===== src/rtl/input_debounce8.sv =====
// input_debounce8: per-bit two-flop synchronizer plus tick-sampled stability counters.
// A bit of X flips only after its synchronized input disagrees with it for STABLE_TICKS ticks.
module input_debounce8 #(
  parameter int TICK_DIV = 50000,
  parameter int STABLE_TICKS = 10,
  parameter logic [7:0] INIT_VAL = 8'h00
) (
  input  logic       clk,
  input  logic       clrn,
  input  logic [7:0] SW,
  output logic [7:0] X,
  output logic       CHG,
  output logic       BUSY
);
  localparam logic [15:0] TICK_LAST = 16'(TICK_DIV - 1);
  localparam logic [7:0] CNT_LAST = 8'(STABLE_TICKS - 1);
  logic [7:0] s1, s2, acc, busy_v;
  logic [15:0] pre;
  logic tick;
  logic [7:0][7:0] c;
  assign tick = pre == TICK_LAST;
  assign BUSY = |busy_v;
  genvar i;
  for (i = 0; i < 8; i++) begin : g_ch
    assign acc[i] = (s2[i] != X[i]) && tick && (c[i] == CNT_LAST);
    assign busy_v[i] = |c[i];
  end
  always_ff @(posedge clk or negedge clrn)
    if (!clrn) begin
      s1 <= '0;
      s2 <= '0;
      pre <= '0;
      X <= INIT_VAL;
      CHG <= 1'b0;
    end else begin
      s1 <= SW;
      s2 <= s1;
      pre <= tick ? '0 : pre + 16'd1;
      X <= (X & ~acc) | (s2 & acc);
      CHG <= |acc;
    end
  // A matching input (or an acceptance) always restarts the count; otherwise it advances only on ticks.
  always_ff @(posedge clk or negedge clrn)
    if (!clrn) c <= '0;
    else for (int k = 0; k < 8; k++) c[k] <= (s2[k] == X[k] || acc[k]) ? '0 : tick ? c[k] + 8'd1 : c[k];
endmodule

===== config.mk =====
export PLATFORM = asap7
export DESIGN_NAME = input_debounce8
export DESIGN_NICKNAME = d
export VERILOG_FILES = /design/src/rtl/input_debounce8.sv
export SDC_FILE = /design/constraint.sdc
export NUM_CORES = 1
export LEC_CHECK = 0
export BUFFER_PORTS_ARGS = -buffer_cell BUFx2_ASAP7_75t_R
export CAP_MARGIN = 5
export CELL_PAD_IN_SITES_DETAIL_PLACEMENT = 1
export CELL_PAD_IN_SITES_GLOBAL_PLACEMENT = 1
export CORE_UTILIZATION = 29
export CORNER = BC
export DETAILED_ROUTE_END_ITERATION = 8
export PLACE_DENSITY = 0.64
export SYNTH_ARGS = -nofsm -noshare
export SYNTH_HDL_FRONTEND = slang
export SYNTH_SLANG_ARGS = --single-unit

===== constraint.sdc =====
# times in ps, capacitances in fF
create_clock -name clk -period 340 [get_ports clk]
set_input_delay 17 -clock clk [delete_from_list [all_inputs] [get_ports clk]]
set_output_delay 17 -clock clk [all_outputs]
set_load 5 [all_outputs]

* Word-level counts from Yosys, hierarchy flattened
Index checks and enable logic that the tools add are counted.
** Cells by class
- Equality and inequality tests :: 25
- Add/sub/neg operators :: 9
- Multiplexer cells :: 17
- Reduce and logical (&&, ||, !) cells :: 34
- Bitwise operators :: 4
** Operator list (number)
- $mux W8 :: 16
- $add A8 B1 Y8 const B :: 8
- $eq A8 B4 Y1 const B :: 8
- $reduce_or A64 Y1 :: 1
- $add A16 B1 Y16 const B :: 1
- $and A8 B8 Y8 :: 2
- $eq A16 B16 Y1 const B :: 1
- $logic_and A1 B1 Y1 :: 16
- $mux W16 :: 1
- $reduce_bool A2 Y1 :: 8
- $eq A1 B1 Y1 :: 8
- $logic_or A1 B1 Y1 :: 8
- $ne A1 B1 Y1 :: 8
- $not A8 Y8 :: 1
- $or A8 B8 Y8 :: 1
- $reduce_or A8 Y1 :: 1
** Word-level totals
- Word-level logic and storage cells :: 102
- Output and inout port bits :: 10
- Input port bits :: 10
- Flip-flop bits (word level) :: 105

* Logic depth before layout (Yosys ltp)
Gate-level depths: netlist of the first run.
- Depth after elaboration :: 6
- Mapped depth :: 9
- Gate-level depth less buffers :: 6

* Worst setup path after synthesis of the first run
No wires, ideal clock.
- Kind :: register -> register
- Start point :: register pre[0]
- End point :: register c[59] in the netlist's numbering
- Slack :: 91.3 ps
- Buffers on the path :: 2
- Setup time :: 14.6 ps
- Cell stages (with the launch flop) :: 9
- Arrival :: 234.1 ps
- Clock period less this slack :: 248.7 ps
- Data required time :: 325.4 ps
- Path through :: DFFASRHQNx1 OR4x1 BUFx6f OR3x1 OR3x2 BUFx6f OR4x1 XOR2x2 AND2x2
** Between the ends
- Longest elaborated chain between the ends :: 5
- Elaborated cells between the ends (all ways) :: 6
- Those cells by class :: eq/ne (1); mux (1); reduce/logical (4)
** Ends and longest elaborated chain
- from (decl) :: RTL line 18 : logic [15:0] pre;
- from (signal assigned) :: RTL line 38 : pre <= tick ? '0 : pre + 16'd1;
- $eq A16 B16 Y1 (*) :: RTL line 21 : assign tick = pre == TICK_LAST;
- $logic_and A1 B1 Y1 (2 in a row) :: RTL line 25 : assign acc[i] = (s2[i] != X[i]) && tick && (c[i] == CNT_LAST);
- $logic_or A1 B1 Y1 :: RTL line 45 : else for (int k = 0; k < 8; k++) c[k] <= (s2[k] == X[k] || acc[k]) ? '0 : tick ? c[k] + 8'd1 : c[k];
- $mux W8 / $reduce_bool A2 Y1 (equally long branches)
- to (signal assigned) :: RTL line 44 : if (!clrn) c <= '0;
- to (decl) :: RTL line 20 : logic [7:0][7:0] c;
Every way passes the cells marked *; elsewhere a longest branch is shown, timed or not.
A chain may end at the register's enable or synchronous reset.

* Final worst setup path of the first run
- Start point :: register pre[0]
- End point :: register c[13] in the netlist's numbering
Same word-level chain as after synthesis.

==> metrics, run 1 <==
drt via density between 6 and 7; Pre-antenna DRT Iters 4; H-tree depth 3; top-area cell type share of the netlist area 0.5017; synthesized area per cell ~0.15 µm²; RSZ-0062 raised after global routing no; slowest CP cell DFFASRHQNx1; FF+latch count, synth roughly 110; worst-path cell chain OR4x1, OR3x1, OR3x2, BUFx3, OR3x1, XOR2x2, AND2x2; normalized max-slew margin 0.3706; Initial Utilization 0.2973; Setup Buffers After CTS 0; die width 18.54 µm; CP Buf/Inv Count 1; Final Max Slew Viols 0; Area Growth Syn to Fin 16.19%; Main synth FF type DFFASRHQNx1; Synth area leader DFFASRHQNx1; Cell variety after synth 31; Power, Total 0.5789 mW; CTS tree built; Least-Margin Pin Slew approximately 200 ps; WL/cell 1.871 µm; Syn Std Cell Area approximately 80 µm²; root buf cell BUFx4; flop2flop setup slack around 57 ps; proportion of layout cells with a drive suffix above 1 0.2840; final hold violation count 0; I/O Buffers 19; yosys warns 1; status finished, final reports clean; Worst Path Required approximately 380 ps; total of max-cap violations 0; most common cell in the synthesized netlist DFFASRHQNx1; adder-cell share of the synthesized area 0; Worst R2R Path Depth 7; Num Clock Sinks 105; Simple-Gate Fraction of Synth Area 0.2514; GRT Residual Overflow 0; Crit. End Element flop; largest family of logic cells by synthesized area simple AND/OR/NAND/NOR gates; Final setup viols 0; diode count 0; CP Max Fanout 18; cell family with most CP delay simple AND/OR/NAND/NOR gates; leakage approximately 44 nW; Clock Latency Late Sink ~52 ps; min Tclk post-route about 280 ps; CTS clk-pin slew, worst paths 25 ps; Compound-Gate Fraction of Synth Area 0.1220; slack of the critical path 56.86 ps; cts bufs inserted 9; CP Launch Type flop; M2 WL between 600 and 700 µm; Clock Tree Buf Depth 2; gpl congestion ~0.53; die area 343.7 µm²; WL final ~1500 µm; slowest stage delay, CP 58 ps; HP Class input pin to async pin; fin nets slightly below 700; Max VDD drop between 2 and 2.5 mV; global-route wire length before repair 2440 µm; Pwr per Cell Area ~6300 mW/mm²; Initial DRC Count 95; Core Region between 200 and 300 µm²; Tcrit/Tclk final 0.8328; M3 WL between 700 and 800 µm; asr flop ratio synth 1.000; num rows 60; number of global-route vias before repair roughly 5100; synth cell count leaders DFFASRHQNx1, INVx1, AND3x1, AND2x2, OR3x1; clk_skew roughly 5.7 ps; Most common cell on crit path OR3x1; DRC violations left 0; reg2reg end c[13]$_DFFE_PN0P_; Place WS slightly above 60 ps; worst path arrival time about 320 ps; vias after detailed routing around 5200; post-route ant nets 0; FF-to-FF Start pre[0]$_DFF_PN0_; WS Path Type flop to flop; xor and xnor area share after synthesis 0.07921; f_max 3532 MHz; setup TNS 0 ps; IO Pins 20; Total GRT Usage 0.05356; ranking of synthesized cells by area DFFASRHQNx1, XOR2x2, AND3x1, OAI21x1, AND2x2; post-synthesis sequential area ratio 0.5017; DP HPWL between 1000 and 1500 µm; WL M4 71 µm; Die Span Y between 15 and 20 µm; Syn Inst Count approximately 500; Resized cells post-CTS 0; largest net degree at the start of global routing 56
-- worst max-delay path by stage --
| stage | startpoint | cells past startpoint | end |
|---|---|---|---|
| 2_1_floorplan | pre[0]$_DFF_PN0_ | 8 | c[59]$_DFFE_PN0P_ |
| 3_3_place_gp | pre[0]$_DFF_PN0_ | 7 | c[21]$_DFFE_PN0P_ |
| 3_5_place_dp | pre[0]$_DFF_PN0_ | 7 | c[21]$_DFFE_PN0P_ |
| 4_1_cts | pre[0]$_DFF_PN0_ | 7 | c[13]$_DFFE_PN0P_ |
| 5_1_grt | pre[0]$_DFF_PN0_ | 7 | c[13]$_DFFE_PN0P_ |
| 6_report | pre[0]$_DFF_PN0_ | 7 | c[13]$_DFFE_PN0P_ |
-- cell type report --
class                   count  area (µm²)
fillers                  1493       174.6
flip-flops and latches    105       39.80
multi-input cells         344       35.91
tie cells                 105       4.593
repair buffers             59       4.520
well taps                 120       3.499
inverters                  47       2.056
clock buffers              10      0.9914
clock inverters             6      0.8019
-- through the flow --
stage          instances  cell area, µm²    util  hold WS (ps)
3_5_place_dp         747           87.98  0.3297         18.15
5_1_grt              796           92.17  0.3455         6.156
6_report             796           92.17  0.3455         6.075
3_3_place_gp         747           87.98  0.3297         18.05
2_1_floorplan        616           83.88       -       0.09650
4_1_cts              795           92.10  0.3452        0.7342
-- cell families after synthesis --
family	after synthesis
other cells	1
buf+inv	62
simple gates	215
compound gates	90
xor+xnor	39
flops	105
-- cell usage in the layout (no fill, tap or decap), drive strengths merged --
| cell type | count |
|---|---|
| INV | 52 |
| XNOR2 | 15 |
| NOR3 | 3 |
| NOR2 | 16 |
| OAI21 | 26 |
| TIEHI | 105 |
| AO21 | 22 |
| CKINVDC | 1 |
| AOI21 | 10 |
| OR5 | 6 |
| BUF | 69 |
| NAND3 | 1 |
| XOR2 | 24 |
| OR4 | 18 |
| OR3 | 34 |
| DFFASRHQN | 105 |
| AND5 | 3 |
| AOI211 | 2 |
| AND4 | 20 |
| OA211 | 9 |
| AND3 | 42 |
| NAND2 | 25 |
| OA21 | 21 |
| OR2 | 13 |
| AND2 | 34 |
-- registers in the layout, summed over array words and instances (netlist names) --
register / flops
pre: 16
c: 64
X: 8
s2: 8
s1: 8
CHG: 1
-- power breakdown --
part           switching [mW]  internal [mW]
combinational          0.0345         0.0174
clock                   0.169         0.0821
sequential            0.00246          0.274
total                   0.206          0.373
-- per-layer routing --
metal / global-route usage / vias up / share of wire
M7: 0 / - / 0
M6: 0 / 0 / 0
M5: 0.01115 / 0 / 0.017
M4: 0.01341 / 22 / 0.048
M3: 0.1152 / 157 / 0.53
M2: 0.1202 / 3045 / 0.41
M1: - / 1971 / -
-- what timing repair did --
item	in CTS	in global routing
hold endpoints to repair	8	3
endpoints found under the setup margin	0	0
hold buffers	32	1
(Power assumes the default switching activity.)
==> run 2: changes to the inputs <==
Settings changed: PLACE_DENSITY 0.64 to 0.66.
Clock period 340 ps to 260 ps, I/O delays scaled along.
==> metrics, run 2 (synthesis gave the netlist of run 1 again) <==
slack of the critical path 9.454 ps (-47.41 ps); HP Class input pin to async pin; CP Max Fanout 5 (-13); fin nets 699 (+2.6%); cts bufs inserted 9 (unchanged); Layout fillers 1514 (+1.4%); number of global-route vias before repair 5218 (+2.1%); Clock Latency Late Sink 53 ps (about the same); Pre-antenna DRT Iters 4 (unchanged); RSZ-0062 raised after global routing no; status finished, final reports clean; WL final 1523 µm (+2.3%); net switching power figure 0.2532 mW (+23%); num rows 60 (unchanged); Core Region 266.8 µm² (unchanged); CP Launch Type flop; Final Max Slew Viols 0 (unchanged); Place WS 12.21 ps (-48.84 ps); Pwr per Cell Area 8055 mW/mm² (+28%); normalized max-slew margin 0.4631 (+0.09252); Comb pwr share 0.090 (about the same); f_max around 4000 MHz; Least-Margin Pin Slew 171.8 ps (-29.61 ps); CP Buf/Inv Count 2 (+1); M3 WL 817 µm (+3.8%); Die Span Y 18.54 µm (unchanged); Num Clock Sinks 105 (unchanged); proportion of layout cells with a drive suffix above 1 0.3016 (+0.01756); WL M4 63 µm (-11%); Total GRT Usage 0.05499 (+0.001432); Most common cell on crit path AND4x1; Clock power frac 0.431 (-0.002); GR Util M2 0.1194 (-0.0007484); CTS tree built; DP HPWL 1102 µm (+1.5%); WS Path Type flop to output pin; total of max-cap violations 0 (unchanged); Most flops, register c; Tcrit/Tclk final 0.9636; GR M3 Demand/Resource 0.1195 (+0.004252); Initial DRC Count 122 (+28%); final hold violation count 0 (unchanged); leakage 46.44 nW (+6.6%); I/O Buffers 19 (unchanged); diode count 0 (unchanged); slowest stage delay, CP 57 ps (about the same); commonest cells after routing, fill and taps aside DFFASRHQNx1, TIEHIx1, BUFx2; Initial Utilization 0.2973 (unchanged); vias after detailed routing 5315 (+2.3%); Crit. End Element output pin; M4 usage 0.01364 (+0.0002273); setup TNS 0 ps (unchanged); Area Growth Syn to Fin 17.88%; H-tree depth 3 (unchanged); Int Pwr 0.5000 mW (+34%); Worst Path Required 247 ps (-130 ps); gpl congestion 0.5628 (+5.8%); worst-path cell chain AND4x1, AND3x1, AND4x1, AND4x1, INVx1, BUFx2; max reg flops 64 (unchanged); M2 WL 607 µm (+0.33%); WL/cell 1.873 µm (+0.14%); cell family with most CP delay simple AND/OR/NAND/NOR gates; post-route ant nets 0 (unchanged); die width 18.54 µm (unchanged); drt via density 6.538 (+0.17%); Sw Ratio 0.3362 (-0.01900); min Tclk post-route approximately 250 ps; register share of total power 0.479 (+0.002); Largest regs c x64, pre x16; Max VDD drop 3.917 mV (+68%); layer with the highest usage M3; IO Pins 20 (unchanged); worst path arrival time 238 ps (-82 ps); FF/Latch Area 39.80 µm² (unchanged); global-route wire length before repair 2486 µm (+1.9%); largest net degree at the start of global routing 69 (+23%); slowest CP cell DFFASRHQNx1; die area 343.7 µm² (unchanged); multi-input logic area 35.91 µm² (unchanged); Final setup viols 0 (unchanged); DRC violations left 0 (unchanged); CTS clk-pin slew, worst paths 24 ps (about the same); clk_skew 6.112 ps (+0.4568 ps); GRT Residual Overflow 0 (unchanged); Clock Tree Buf Depth 2 (unchanged); root buf cell BUFx4
## run 2: cell count changes in the layout (fill, tap and decap cells not counted), sizes merged
cell,change
BUF,+18
CKINVDC,-1
## run 2: worst paths after layout
kind / start / slack [ps] / end / cells past startpoint
max in group asynchronous: clrn / 209 / s1[4]$_DFF_PN0_ / 3
worst max-delay path: c[12]$_DFFE_PN0P_ / 9 / BUSY / 6
min in group clk: SW[0] / 6 / s1[0]$_DFF_PN0_ / 5
worst min-delay path: clrn / 0.5 / pre[1]$_DFF_PN0_ / 4
worst max register to register: pre[3]$_DFF_PN0_ / 10 / c[31]$_DFFE_PN0P_ / 8
worst min register to register: s1[4]$_DFF_PN0_ / 31 / s2[4]$_DFF_PN0_ / 1
## run 2: worst min-delay path, stage by stage
cell,delay (ps)
BUFx2,10
BUFx2,12
BUFx2,12
BUFx3,31
## run 2: power groups by stage
stage	Sequential (mW)	Combinational [mW]	Clock [mW]
finish	0.361	0.0676	0.325
global route	0.362	0.0724	0.349
CTS	0.361	0.0671	0.332
detailed placement	0.373	0.0561	0
global placement	0.373	0.0557	0
floorplan	0.373	0.0373	0
## run 2: per-stage QoR
step	hold slack (ps)	std cells	area (µm²)	total power [mW]	util
final	0.5419	813	93.52	0.7533	0.3505
after global placement	14.06	756	88.82	0.4289	0.3329
after floorplan	-3.904	616	83.88	0.4100	-
after CTS	2.836	807	92.99	0.7605	0.3485
after detailed placement	14.12	756	88.82	0.4294	0.3329
after global routing	2.735	813	93.52	0.7831	0.3505
## run 2: layer usage
layer,share of wire,vias up
M7,0,-
M6,0,0
M5,0.022,0
M4,0.041,23
M3,0.54,164
M2,0.40,3123
M1,-,2005
## run 2: area by class of cell
cell class | instances | area share
clock buffers | 10 | 0.01232
clock inverters | 5 | 0.003898
inverters | 47 | 0.02198
multi-input cells | 344 | 0.3840
flip-flops and latches | 105 | 0.4256
well taps | 120 | 0.03742
tie cells | 105 | 0.04911
repair buffers | 77 | 0.06564
## run 2: repair_timing
action | 4_1_cts | 5_1_grt
gates resized for setup | 0 | 0
endpoints found under the setup margin | 1 | 1
hold endpoints to repair | 45 | 0
hold buffers | 34 | 0
setup buffers | 2 | 6
gates cloned | 0 | 0
==> run 3: changes to the inputs <==
Settings changed: PLACE_DENSITY 0.66 to 0.64.
Clock period 260 ps to 320 ps, I/O delays scaled along.
==> metrics, run 3 (synthesis gave the netlist of run 1 again) <==
num rows 60 (unchanged); post-route ant nets 0 (unchanged); vias after detailed routing 5195 (-2.3%); FF/Latch Area 39.80 µm² (unchanged); diode count 0 (unchanged); Tcrit/Tclk final 0.8319; CP Launch Type flop; cts bufs inserted 9 (unchanged); final cell count without fillers 796 (-2.1%); drt via density 6.526 (-0.17%); Pwr per Cell Area 6703 mW/mm² (-17%); CTS tree built; largest net degree at the start of global routing 47 (-32%); H-tree depth 3 (unchanged); worst path arrival time 250 ps (+13 ps); gpl congestion 0.5564 (-1.1%); max reg flops 64 (unchanged); Die Span Y 18.54 µm (unchanged); IO Pins 20 (unchanged); WL/cell 1.873 µm (about the same); die area 343.7 µm² (unchanged); Place WS 63.76 ps (+51.55 ps); Setup Buffers After CTS 0 (-2); Layout fillers 1491 (-1.5%); DRC violations left 0 (unchanged); GRT Residual Overflow 0 (unchanged); CP Max Fanout 7 (+2); Least-Margin Pin Slew 167.7 ps (-4.088 ps); WS Path Type flop to output pin; Crit. End Element output pin; Core Region 266.8 µm² (unchanged); DP Cell Count 747 (-1.2%); slack of the critical path 53.79 ps (+44.33 ps); Area Growth Syn to Fin 16.30%; min Tclk post-route ~270 ps; fin nets 681 (-2.6%); Initial DRC Count 172 (+41%); Largest regs c x64, pre x16; clk_skew 5.015 ps (-1.097 ps); root buf cell BUFx4; status finished, final reports clean; Clock Tree Buf Depth 2 (unchanged); WL final 1491 µm (-2.1%); Final Max Slew Viols 0 (unchanged); M3 WL 784 µm (-4.0%); total of max-cap violations 0 (unchanged); Final setup viols 0 (unchanged); Resized cells post-CTS 0 (unchanged); commonest cells after routing, fill and taps aside DFFASRHQNx1, TIEHIx1, BUFx2; Fin Hold WS 3.408 ps (+2.866 ps); Pre-antenna DRT Iters 3 (-1); global-route wire length before repair 2445 µm (-1.6%); setup TNS 0 ps (unchanged); CTS clk-pin slew, worst paths 25 ps (about the same); M2 WL 610 µm (+0.49%); multi-input logic area 35.91 µm² (unchanged); leakage 43.75 nW (-5.8%); Num Clock Sinks 105 (unchanged); Total GRT Usage 0.05371 (-0.001281); WL M4 70 µm (+11%); Clock Latency Late Sink 52 ps (about the same); number of global-route vias before repair 4975 (-4.7%); DP HPWL 1083 µm (-1.7%); f_max 3756 MHz; Initial Utilization 0.2973 (unchanged); Top Layer Used M5; RSZ-0062 raised after global routing no; Most flops, register c; I/O Buffers 19 (unchanged); die width 18.54 µm (unchanged); proportion of layout cells with a drive suffix above 1 0.2840 (-0.01756); Worst Path Required 304 ps (+57 ps); normalized max-slew margin 0.4759 (+0.01277); Max VDD drop 2.969 mV (-24%); HP Class input pin to async pin; final hold violation count 0 (unchanged); # hold bufs at CTS 33 (-2.9%)
==> run 3: routing by layer <==
layer | vias up | track usage
M2 | 3021 | 0.1221
M3 | 180 | 0.1144
M5 | 0 | 0.01162
M6 | 0 | 0
M7 | - | 0
M1 | 1970 | -
M4 | 24 | 0.01273
==> run 3: critical path: stages (launching register included) <==
cell and delay (ps):
DFFASRHQNx1 66, AND4x1 28, AND5x1 31, AND4x1 23, AND4x1 22, INVx1 7
BUFx2 19
==> run 3: path summary, 6_finish.rpt <==
check | from | to | slack (ps) | cells after the start
hold reg to reg | s1[3]$_DFF_PN0_ | s2[3]$_DFF_PN0_ | 30 | 1
max in group asynchronous | clrn | c[32]$_DFFE_PN0P_ | 235 | 3
hold / removal | clrn | c[37]$_DFFE_PN0P_ | 3 | 2
min in group clk | SW[5] | s1[5]$_DFF_PN0_ | 8 | 5
setup reg to reg | pre[0]$_DFF_PN0_ | c[29]$_DFFE_PN0P_ | 58 | 7
setup / recovery | c[16]$_DFFE_PN0P_ | BUSY | 54 | 6
==> run 3: through the flow <==
step	util	instance area [µm²]	power [mW]
after floorplan	-	83.88	0.3331
after global placement	0.3299	88.03	0.3490
after detailed placement	0.3299	88.03	0.3496
after CTS	0.3458	92.26	0.6258
after global routing	0.3458	92.26	0.6438
final	0.3458	92.26	0.6185
==> run 3: layout make-up <==
cell class	count	share of cell area
clock inverter	5	0.007111
clock buffer	11	0.01264
sequential	105	0.4314
multi-input combinational	344	0.3892
timing repair buffer	59	0.04962
tie	105	0.04978
tap	120	0.03793
inverter	47	0.02228
==> run 3: power by group <==
group | internal (mW) | switching (mW) | total [mW]
Sequential | 0.291 | 0.00264 | 0.293
Clock | 0.0968 | 0.173 | 0.270
Combinational | 0.0184 | 0.0366 | 0.0551
